===== src/rtl/ioctl_ldr_bridge.sv =====
// Byte-to-word bridge between the HPS ioctl download stream and a 16-bit loader write port.
// Bytes are paired into big-endian words, queued in a small FIFO and written with a req/ack handshake.
module ioctl_ldr_bridge #(
  parameter int unsigned DEPTH = 4,
  parameter int unsigned AW    = 20
) (
  input  logic          clk_sys,
  input  logic          reset_n,
  input  logic          ioctl_download,
  input  logic          ioctl_wr,
  input  logic [24:0]   ioctl_addr,
  input  logic [7:0]    ioctl_dout,
  output logic          ioctl_wait,
  output logic          ldr_aen,
  output logic [AW-1:0] ldr_addr,
  output logic [15:0]   ldr_wdat,
  output logic [1:0]    ldr_be,
  output logic          ldr_wr,
  input  logic          ldr_ack,
  output logic          ldr_done,
  output logic          ldr_ovf
);

  localparam int unsigned PW = $clog2(DEPTH);
  localparam int unsigned CW = PW + 2;
  localparam int unsigned EW = AW + 18;

  typedef enum logic [1:0] {StIdle, StReq, StGap, StDone} state_e;

  state_e state_q, state_d;

  logic          dl_q, ack_q, seen_q, ovf_q;
  logic          pend_v_q, pend_v_d;
  logic [AW-1:0] pend_addr_q, pend_addr_d;
  logic [7:0]    pend_dat_q, pend_dat_d;
  logic [PW-1:0] wr_ptr_q, rd_ptr_q;
  logic [PW:0]   cnt_q;
  logic [EW-1:0] mem_q [DEPTH];
  logic [AW-1:0] ldr_addr_q;
  logic [15:0]   ldr_wdat_q;
  logic [1:0]    ldr_be_q;

  logic          unused_addr;
  logic [AW-1:0] baddr;
  logic          byte_acc, contig, push_a, push_b, acc_a, acc_b, pop, load;
  logic          ack_rise, dl_rise, empty, ovf_set;
  logic [EW-1:0] ent_a, ent_b;
  logic [CW-1:0] room, n_push;

  assign unused_addr = ^ioctl_addr[24:AW];
  assign baddr       = ioctl_addr[AW-1:0];
  assign byte_acc    = ioctl_wr & ioctl_download;
  assign ack_rise    = ldr_ack & ~ack_q;
  assign dl_rise     = ioctl_download & ~dl_q;
  assign empty       = (cnt_q == '0);
  assign pop         = (state_q == StReq) & ack_rise;

  // Pending bytes are always even, so contiguity is an odd byte in the same word.
  assign contig = pend_v_q & baddr[0] & (baddr[AW-1:1] == pend_addr_q[AW-1:1]);
  assign push_a = pend_v_q & ((byte_acc & ~contig) | ~ioctl_download);
  assign ent_a  = {pend_addr_q, pend_dat_q, 8'h00, 2'b10};
  assign push_b = byte_acc & baddr[0];
  assign ent_b  = {baddr[AW-1:1], 1'b0, (contig ? pend_dat_q : 8'h00), ioctl_dout,
                   (contig ? 2'b11 : 2'b01)};

  // Up to two pushes per cycle; a slot freed by a same-cycle pop is usable.
  assign room    = CW'(DEPTH) + CW'(pop) - CW'(cnt_q);
  assign acc_a   = push_a & (room != '0);
  assign acc_b   = push_b & (room > CW'(acc_a));
  assign n_push  = CW'(acc_a) + CW'(acc_b);
  assign ovf_set = (push_a & ~acc_a) | (push_b & ~acc_b);

  always_comb begin
    pend_v_d    = pend_v_q;
    pend_addr_d = pend_addr_q;
    pend_dat_d  = pend_dat_q;
    if (byte_acc) begin
      pend_v_d = ~baddr[0];
      if (!baddr[0]) begin
        pend_addr_d = baddr;
        pend_dat_d  = ioctl_dout;
      end
    end else if (!ioctl_download) begin
      pend_v_d = 1'b0;
    end
  end

  always_ff @(posedge clk_sys) begin
    if (acc_a) mem_q[wr_ptr_q] <= ent_a;
    if (acc_b) mem_q[wr_ptr_q + PW'(acc_a)] <= ent_b;
  end

  always_ff @(posedge clk_sys or negedge reset_n) begin
    if (!reset_n) begin
      dl_q        <= 1'b0;
      ack_q       <= 1'b0;
      seen_q      <= 1'b0;
      ovf_q       <= 1'b0;
      pend_v_q    <= 1'b0;
      pend_addr_q <= '0;
      pend_dat_q  <= '0;
      wr_ptr_q    <= '0;
      rd_ptr_q    <= '0;
      cnt_q       <= '0;
      ldr_addr_q  <= '0;
      ldr_wdat_q  <= '0;
      ldr_be_q    <= '0;
    end else begin
      dl_q        <= ioctl_download;
      ack_q       <= ldr_ack;
      seen_q      <= seen_q | ioctl_download;
      ovf_q       <= (ovf_q & ~((state_q == StDone) & dl_rise)) | ovf_set;
      pend_v_q    <= pend_v_d;
      pend_addr_q <= pend_addr_d;
      pend_dat_q  <= pend_dat_d;
      wr_ptr_q    <= wr_ptr_q + PW'(n_push);
      rd_ptr_q    <= rd_ptr_q + PW'(pop);
      cnt_q       <= (PW+1)'(CW'(cnt_q) + n_push - CW'(pop));
      if (load) {ldr_addr_q, ldr_wdat_q, ldr_be_q} <= mem_q[rd_ptr_q];
    end
  end

  always_ff @(posedge clk_sys or negedge reset_n) begin
    if (!reset_n) state_q <= StIdle;
    else          state_q <= state_d;
  end

  always_comb begin
    state_d = state_q;
    load    = 1'b0;
    unique case (state_q)
      StIdle: begin
        if (!empty) begin
          state_d = StReq;
          load    = 1'b1;
        end else if (!ioctl_download && seen_q && !pend_v_q) begin
          state_d = StDone;
        end
      end
      StReq:   if (ack_rise) state_d = StGap;
      StGap:   state_d = StIdle;
      StDone:  if (dl_rise) state_d = StIdle;
      default: state_d = StIdle;
    endcase
  end

  always_comb begin
    ldr_wr     = (state_q == StReq);
    ldr_done   = (state_q == StDone);
    ldr_ovf    = ovf_q;
    ldr_addr   = ldr_addr_q;
    ldr_wdat   = ldr_wdat_q;
    ldr_be     = ldr_be_q;
    ioctl_wait = (cnt_q >= (PW+1)'(DEPTH - 2));
    // Gated by reset so the bus is released while reset_n is low.
    ldr_aen    = reset_n & ~ldr_done &
                 (ioctl_download | ~empty | pend_v_q | (state_q == StReq) | (state_q == StGap));
  end

endmodule

===== config.mk =====
export PLATFORM = ihp-sg13g2
export DESIGN_NAME = ioctl_ldr_bridge
export DESIGN_NICKNAME = d
export VERILOG_FILES = /design/src/rtl/ioctl_ldr_bridge.sv
export SDC_FILE = /design/constraint.sdc
export NUM_CORES = 1
export LEC_CHECK = 0
export BUFFER_PORTS_ARGS = -buffer_cell sg13g2_buf_2
export CORE_UTILIZATION = 55
export CTS_CLUSTER_DIAMETER = 40
export CTS_CLUSTER_SIZE = 7
export DETAILED_ROUTE_END_ITERATION = 8
export HOLD_SLACK_MARGIN = 0.12
export PLACE_DENSITY = 0.87
export SYNTH_ARGS = -nofsm -noshare
export SYNTH_HDL_FRONTEND = slang
export SYNTH_SLANG_ARGS = --single-unit

===== constraint.sdc =====
create_clock -name clk_sys -period 3.55 [get_ports clk_sys]
set_input_delay 0.5325 -clock clk_sys [delete_from_list [all_inputs] [get_ports clk_sys]]
set_output_delay 0.5325 -clock clk_sys [all_outputs]
set_load 0.03 [all_outputs]

==> metrics.md, run 1 <==
| Metric | Value |
|---|---|
| Outcome | finished clean |
| Largest area contributor in the netlist | dfrbpq_1 |
| Hold Slack | 284 ps |
| Via density per instance | 6.43 |
| Die height | 232 um |
| Top Ports | 81 |
| Max Fclk | 0.412 GHz |
| Largest net degree at the start of global routing | 9 |
| Setup TNS | 0 ps |
| Synthesized flop and latch total | 226 |
| Antenna cells | 0 |
| Worst-path fanout max | 8 |
| Peak VDD IR | 5.94 mV |
| Post-route DRC | 0 |
| Max_slew headroom | 64.2% |
| Core area | 37800 um2 |
| HPWL Detailed | 29100 um |
| Taps Inserted | 0 |
| Cts hold-fix bufs | 0 |
| Post-Synthesis Cell Area | 21300 um2 |
| Clk slew on worst S/H paths | 20 ps |
| Post-route ant nets | 0 |
| Via count | 8549 |
| Max_cap viols | 0 |
| Nets | 1337 |
| Area share of the largest cell type after synthesis | 51.9% |
| Total congestion overflow | 0 |
| CTS tree | built |
| LEAKAGE | 1050 nW |
| Ys Warns | 1 |
| Initial antenna violation count | 0 |
| Hold crit path type | flip-flop to flip-flop |
| CTS Buf Count | 52 |
| Setup Buffers After CTS | 0 |
| Final WS setup | 1120 ps |
| First-pass GRT wire length | 62800 um |
| Non-filler instance count after layout | 1329 |
| Gpl congestion | 0.475 |
| Main synth FF type | dfrbpq_1 |
| Rows | 51 |
| Area of the multi-input gates | 7700 um2 |
| Worst skew pair latency | 310 ps |
| Power per cell area | 445 nW/um2 |
| Fill count | 1713 |
| Pins Over Slew Limit | 0 |
| DP Worst Slack | 904 ps |
| Crit start category | flip-flop |
| Max-fanout violation count | 0 |
| Total wire length | 40400 um |
| Initial DRC Count | 684 |
| Clk root buf | buf_8 |
| Synth area leaders | dfrbpq_1 (52%), nand2_1 (8.4%), mux4_1 (6.6%), buf_8 (6.2%), mux2_1 (5.2%) |
| Clk_skew | 8.99 ps |
| Synth unique cells | 40 |
| RSZ-0062 raised after global routing | false |
| Layout cell share with drive strength beyond 1 | 12.9% |
| Vias in the first global route | 8658 |
| Gate Count Post-Synth | 1053 |
| Final Hold Viols | 0 |
| DP Cell Count | 1245 |
| CTS H-tree lvls | 3 |
| Final min period | 2430 ps |
| Area after DPL | 21400 um2 |
| Design area | 24200 um2 |
| Syn_area_per_cell | 20.3 um2 |
| CP required | 3720 ps |
| Die span in x | 232 um |
| Area grow syn2layout | 13.5% |
| Reg area | 11100 um2 |
| Port bufs | 74 |
| TritonRoute pass-1 iters | 7 |
| Number of gates resized after cts | 0 |
| Sequential fraction of the synthesis area | 51.9% |
| Initial Util | 56.3% |
| Crit Path Class | flip-flop to flip-flop |
| Final worst-path cycle share | 68.4% |
| Clock sinks | 226 |
| CP Capture Type | flip-flop |
| Worst slew pin tran | 897 ps |
| Die area | 53800 um2 |
| Clock tree buffer depth | 3 |
| Post-DR wirelength/cell | 30.4 um |
| GR Util All Layers | 9.86% |
| Final Setup Violations | 0 |
| WP data arrival | 2600 ps |
-- final timing paths --
check / start / end / slack [ps] / cells past startpoint
min in group asynchronous: reset_n / ldr_wdat[2]$_DFFE_PN0P_ / 490 / 1
hold reg to reg: mem_q[1][14]$_DFFE_PP_ / mem_q[1][14]$_DFFE_PP_ / 280 / 2
hold / removal: mem_q[1][14]$_DFFE_PP_ / mem_q[1][14]$_DFFE_PP_ / 280 / 2
setup / recovery: state_q[0]$_DFFE_PN0P_ / mem_q[0][14]$_DFFE_PP_ / 1120 / 8
max in group asynchronous: reset_n / ldr_addr[9]$_DFFE_PN0P_ / 1950 / 5
setup reg to reg: state_q[0]$_DFFE_PN0P_ / mem_q[0][14]$_DFFE_PP_ / 1120 / 8
-- kinds of logic after synthesis --
logic type	synth area share [%]
flip-flops	51.9
XOR/XNOR	1.63
multiplexers	12.2
AND/OR/NAND/NOR	15.2
buffers and inverters	11.9
AO/OA/AOI/OAI	7.13
other	0.0681
-- critical path: stages, from the launching register on --
cell	delay, ps
dfrbpq_1	230
nor2b_1	300
nand3_1	270
and3_1	150
buf_1	160
nor4_1	620
a21oi_1	190
buf_1	220
o21ai_1	140
-- metal layers --
metal | global-route usage, % | share of wire [%] | vias up | wire length, um
Metal5 | 0 | 0.096 | - | 39
Metal4 | 0.535 | 6.0 | 4 | 2410
Metal3 | 14.4 | 41 | 378 | 16600
Metal1 | - | - | 4214 | -
Metal2 | 25.9 | 53 | 3953 | 21400
-- stage by stage --
step	power, mW	util [%]
after floorplan	6.93	-
after global placement	7.22	56.5
after detailed placement	7.34	56.5
after CTS	10.8	64.0
after global routing	11.1	64.0
final	10.8	64.0
-- power breakdown --
| part | internal (mW) | total, mW | switching (mW) |
|---|---|---|---|
| clock | 2.44 | 3.40 | 0.961 |
| sequential | 4.71 | 5.11 | 0.402 |
| combinational | 1.13 | 2.25 | 1.12 |
| total | 8.28 | 10.8 | 2.49 |
-- sequential cells by signal, summed over array words and instances, names as in the netlist, 2 cells and up --
name,flops
cnt_q,3
ldr_addr,19
ldr_be,2
ldr_wdat,16
mem_q,148
pend_addr_q,19
pend_dat_q,8
rd_ptr_q,2
state_q,2
wr_ptr_q,2
-- cells in the final DEF, fill, tap and decap left out, drive strengths merged, types with 6 or more instances in the layout --
cell type / synthesis / final
o21ai: 71 / 71
nand3: 84 / 84
nor3: 17 / 17
dfrbpq: 226 / 226
a21oi: 7 / 7
buf: 121 / 234
and2: 6 / 6
mux2: 65 / 65
nor2: 11 / 11
mux4: 37 / 37
nor2b: 6 / 6
tiehi: 1 / 148
a22oi: 58 / 58
nand2: 247 / 247
xnor2: 23 / 23
inv: 32 / 48
a21o: 8 / 8
-- Yosys cell counts (3+ instances only) --
library cell and instances:
a21oi_1 6, nand2b_1 4, nand4_1 5, a22oi_1 58, buf_4 16, nand3_1 84
nor3_1 12, xnor2_1 23, a21o_1 6, buf_1 21, nand2_1 247, buf_8 56
buf_16 11, nor4_1 3, o21ai_1 71, inv_1 31, and2_1 6, a221oi_1 5
nor2b_1 6, nor2_1 10, or2_1 4, mux2_2 4, buf_2 17, dfrbpq_1 226
and3_1 3, mux4_1 37, nor3_2 5, mux2_1 61
-- final cells by class --
cell class / instances / share of cell area [%]
flip-flops and latches: 226 / 45.7
multi-input cells: 672 / 31.8
clock buffers: 68 / 11.2
repair buffers: 166 / 5.55
tie cells: 149 / 4.47
inverters: 32 / 0.727
clock inverters: 16 / 0.472
Note: power is estimated with default switching activity, not from simulation.
==> run 2: changes to the inputs <==
==> constraint.sdc (replaced) <==
create_clock -name clk_sys -period 2.5 [get_ports clk_sys]
set_input_delay 0.375 -clock clk_sys [delete_from_list [all_inputs] [get_ports clk_sys]]
set_output_delay 0.375 -clock clk_sys [all_outputs]
set_load 0.03 [all_outputs]
==> metrics.md, run 2 (synthesized netlist as in run 1, its figures left out) <==
| Metric | Value |
|---|---|
| Antenna cells | 0 (unchanged) |
| Reg2reg path depth | 7 (was 8) |
| Clock sinks | 226 (unchanged) |
| Reg-to-reg critical path startpoint | state_q[0]$_DFFE_PN0P_ (unchanged) |
| Die height | 232 um (unchanged) |
| First-pass GRT wire length | 62800 um (about the same) |
| Via count | 8659 (was 8549) |
| Max_slew headroom | 79.2% (was 64.2%) |
| Clk slew on worst S/H paths | 20 ps (about the same) |
| Area grow syn2layout | 13.6% (was 13.5%) |
| Area of the multi-input gates | 7700 um2 (unchanged) |
| Final Hold Viols | 0 (unchanged) |
| Worst skew pair latency | 320 ps (was 310 ps) |
| Power per cell area | 622 nW/um2 (was 445 nW/um2) |
| Worst slew pin tran | 523 ps (was 897 ps) |
| CTS tree | built (unchanged) |
| Total congestion overflow | 0 (unchanged) |
| Die area | 53800 um2 (unchanged) |
| CTS H-tree lvls | 3 (unchanged) |
| Hold Path Sink | pend_v_q$_DFFE_PN0P_ (was mem_q[1][14]$_DFFE_PP_) |
| Taps Inserted | 0 (unchanged) |
| RSZ-0062 raised after global routing | false (unchanged) |
| Design area | 24200 um2 (about the same) |
| Port bufs | 74 (unchanged) |
| Max reg flops | 148 (unchanged) |
| Most frequent cells in the layout | nand2_1 (247), dfrbpq_1 (226), tiehi (148) (unchanged) |
| Initial Util | 56.3% (unchanged) |
| GR Util All Layers | 9.88% (was 9.86%) |
| Top reg by flops | mem_q (unchanged) |
| Post-route ant nets | 0 (unchanged) |
| Final min period | 2360 ps |
| Pins Over Slew Limit | 0 (unchanged) |
| Top Ports | 81 (unchanged) |
| Max-fanout violation count | 0 (unchanged) |
| Worst-path fanout max | 8 (unchanged) |
| CP Capture Type | flip-flop (unchanged) |
| Final worst-path cycle share | 94.2% |
| Layout cell share with drive strength beyond 1 | 13.2% (was 12.9%) |
| Total wire length | 40600 um (was 40400 um) |
| Worst R2R Setup Slack | 330 ps (was 1120 ps) |
| Initial DRC Count | 751 (was 684) |
| Area after DPL | 21500 um2 (was 21400 um2) |
| Crit start category | input pin (was flip-flop) |
| Die span in x | 232 um (unchanged) |
| Crit Path Class | input pin to flip-flop (was flip-flop to flip-flop) |
| Clk root buf | buf_8 (unchanged) |
| Via density per instance | 6.44 (was 6.43) |
| Hold Path Origin | ioctl_addr[0] (was mem_q[1][14]$_DFFE_PP_) |
| Rows | 51 (unchanged) |
| Vias in the first global route | 8704 (was 8658) |
| Reg area | 11100 um2 (unchanged) |
| Initial antenna violation count | 0 (unchanged) |
| Fill count | 1687 (was 1713) |
| Setup Buffers After CTS | 0 (unchanged) |
| Nets | 1351 (was 1337) |
| Number of gates resized after cts | 0 (unchanged) |
| HPWL Detailed | 28400 um (was 29100 um) |
| Clk_skew | 10.7 ps (was 8.99 ps) |
| Most common cell after layout, fill and taps aside | nand2_1 (unchanged) |
| Max Fclk | 0.425 GHz |
| Outcome | finished clean (unchanged) |
| Largest net degree at the start of global routing | 9 (unchanged) |
| Post-route DRC | 0 (unchanged) |
| Final Setup Violations | 0 (unchanged) |
| Peak VDD IR | 8.96 mV (was 5.94 mV) |
| Hold path depth | 2 (unchanged) |
| LEAKAGE | 1050 nW (about the same) |
| Gpl congestion | 0.473 (was 0.475) |
| Core area | 37800 um2 (unchanged) |
| DP Worst Slack | 279 ps (was 904 ps) |
| Hold Slack | 249 ps (was 284 ps) |
| R2r endpoint | mem_q[2][28]$_DFFE_PP_ (was mem_q[0][14]$_DFFE_PP_) |
| Post-DR wirelength/cell | 30.2 um (was 30.4 um) |
| Overall power | 15.1 mW (was 10.8 mW) |
| Final WS setup | 144 ps (was 1120 ps) |
| Clock tree buffer depth | 3 (unchanged) |
| Hold crit path type | input pin to flip-flop (was flip-flop to flip-flop) |
| CP required | 2690 ps (was 3720 ps) |
| TritonRoute pass-1 iters | 5 (was 7) |
| CTS Buf Count | 50 (was 52) |
| Max_cap viols | 0 (unchanged) |
| Setup TNS | 0 ps (unchanged) |
| WP data arrival | 2550 ps (was 2600 ps) |
[run 2: per-stage QoR]
stage          cells  utilization [%]
6_report        1344             64.0
5_1_grt         1344             64.0
4_1_cts         1343             63.9
3_5_place_dp    1260             56.9
3_3_place_gp    1260             56.9
2_1_floorplan   1200                -
[run 2: power breakdown]
group | switching [mW] | internal [mW] | total [mW]
combinational | 1.61 | 1.64 | 3.25
clock | 1.34 | 3.24 | 4.58
sequential | 0.552 | 6.69 | 7.24
[run 2: worst max-delay path by stage]
stage / startpoint / end / slack, ps / cells after the start
2_1_floorplan: ioctl_addr[18] / mem_q[0][25]$_DFFE_PP_ / 800 / 11
3_3_place_gp: ldr_ack / mem_q[0][29]$_DFFE_PP_ / 350 / 11
3_5_place_dp: ldr_ack / mem_q[2][33]$_DFFE_PP_ / 280 / 8
4_1_cts: state_q[0]$_DFFE_PN0P_ / mem_q[2][28]$_DFFE_PP_ / 370 / 7
5_1_grt: ldr_ack / mem_q[0][32]$_DFFE_PP_ / 4 / 12
6_report: ldr_ack / mem_q[2][28]$_DFFE_PP_ / 140 / 9
[run 2: area by class of cell]
cell class                 count  share of cell area, %
multi-input combinational    672                   31.8
clock inverter                20                  0.539
clock buffer                  63                   10.5
tie                          149                   4.47
sequential                   226                   45.7
inverter                      32                  0.727
timing repair buffer         182                   6.28
[run 2: routing by layer]
metal   vias up  share of wire, %  wire length (um)  track usage (%)
Metal5        -              0.32               130           0.0512
Metal3      428                43             17500             15.1
Metal1     4239                 -                 -                -
Metal2     3983                50             20400             25.0
Metal4        9               6.3              2540            0.478
[run 2: what timing repair did]
action	in CTS	in global routing
endpoints found under the hold margin	0	1
hold buffers	0	1
endpoints found under the setup margin	0	0
[run 2: critical path, cell delays in order]
cell	delay (ps)
dlygate4sd3_1	340
buf_2	70
nor2b_1	260
nand3_1	270
and3_1	230
nor3_1	460
buf_1	330
a22oi_1	140
nand2_1	70
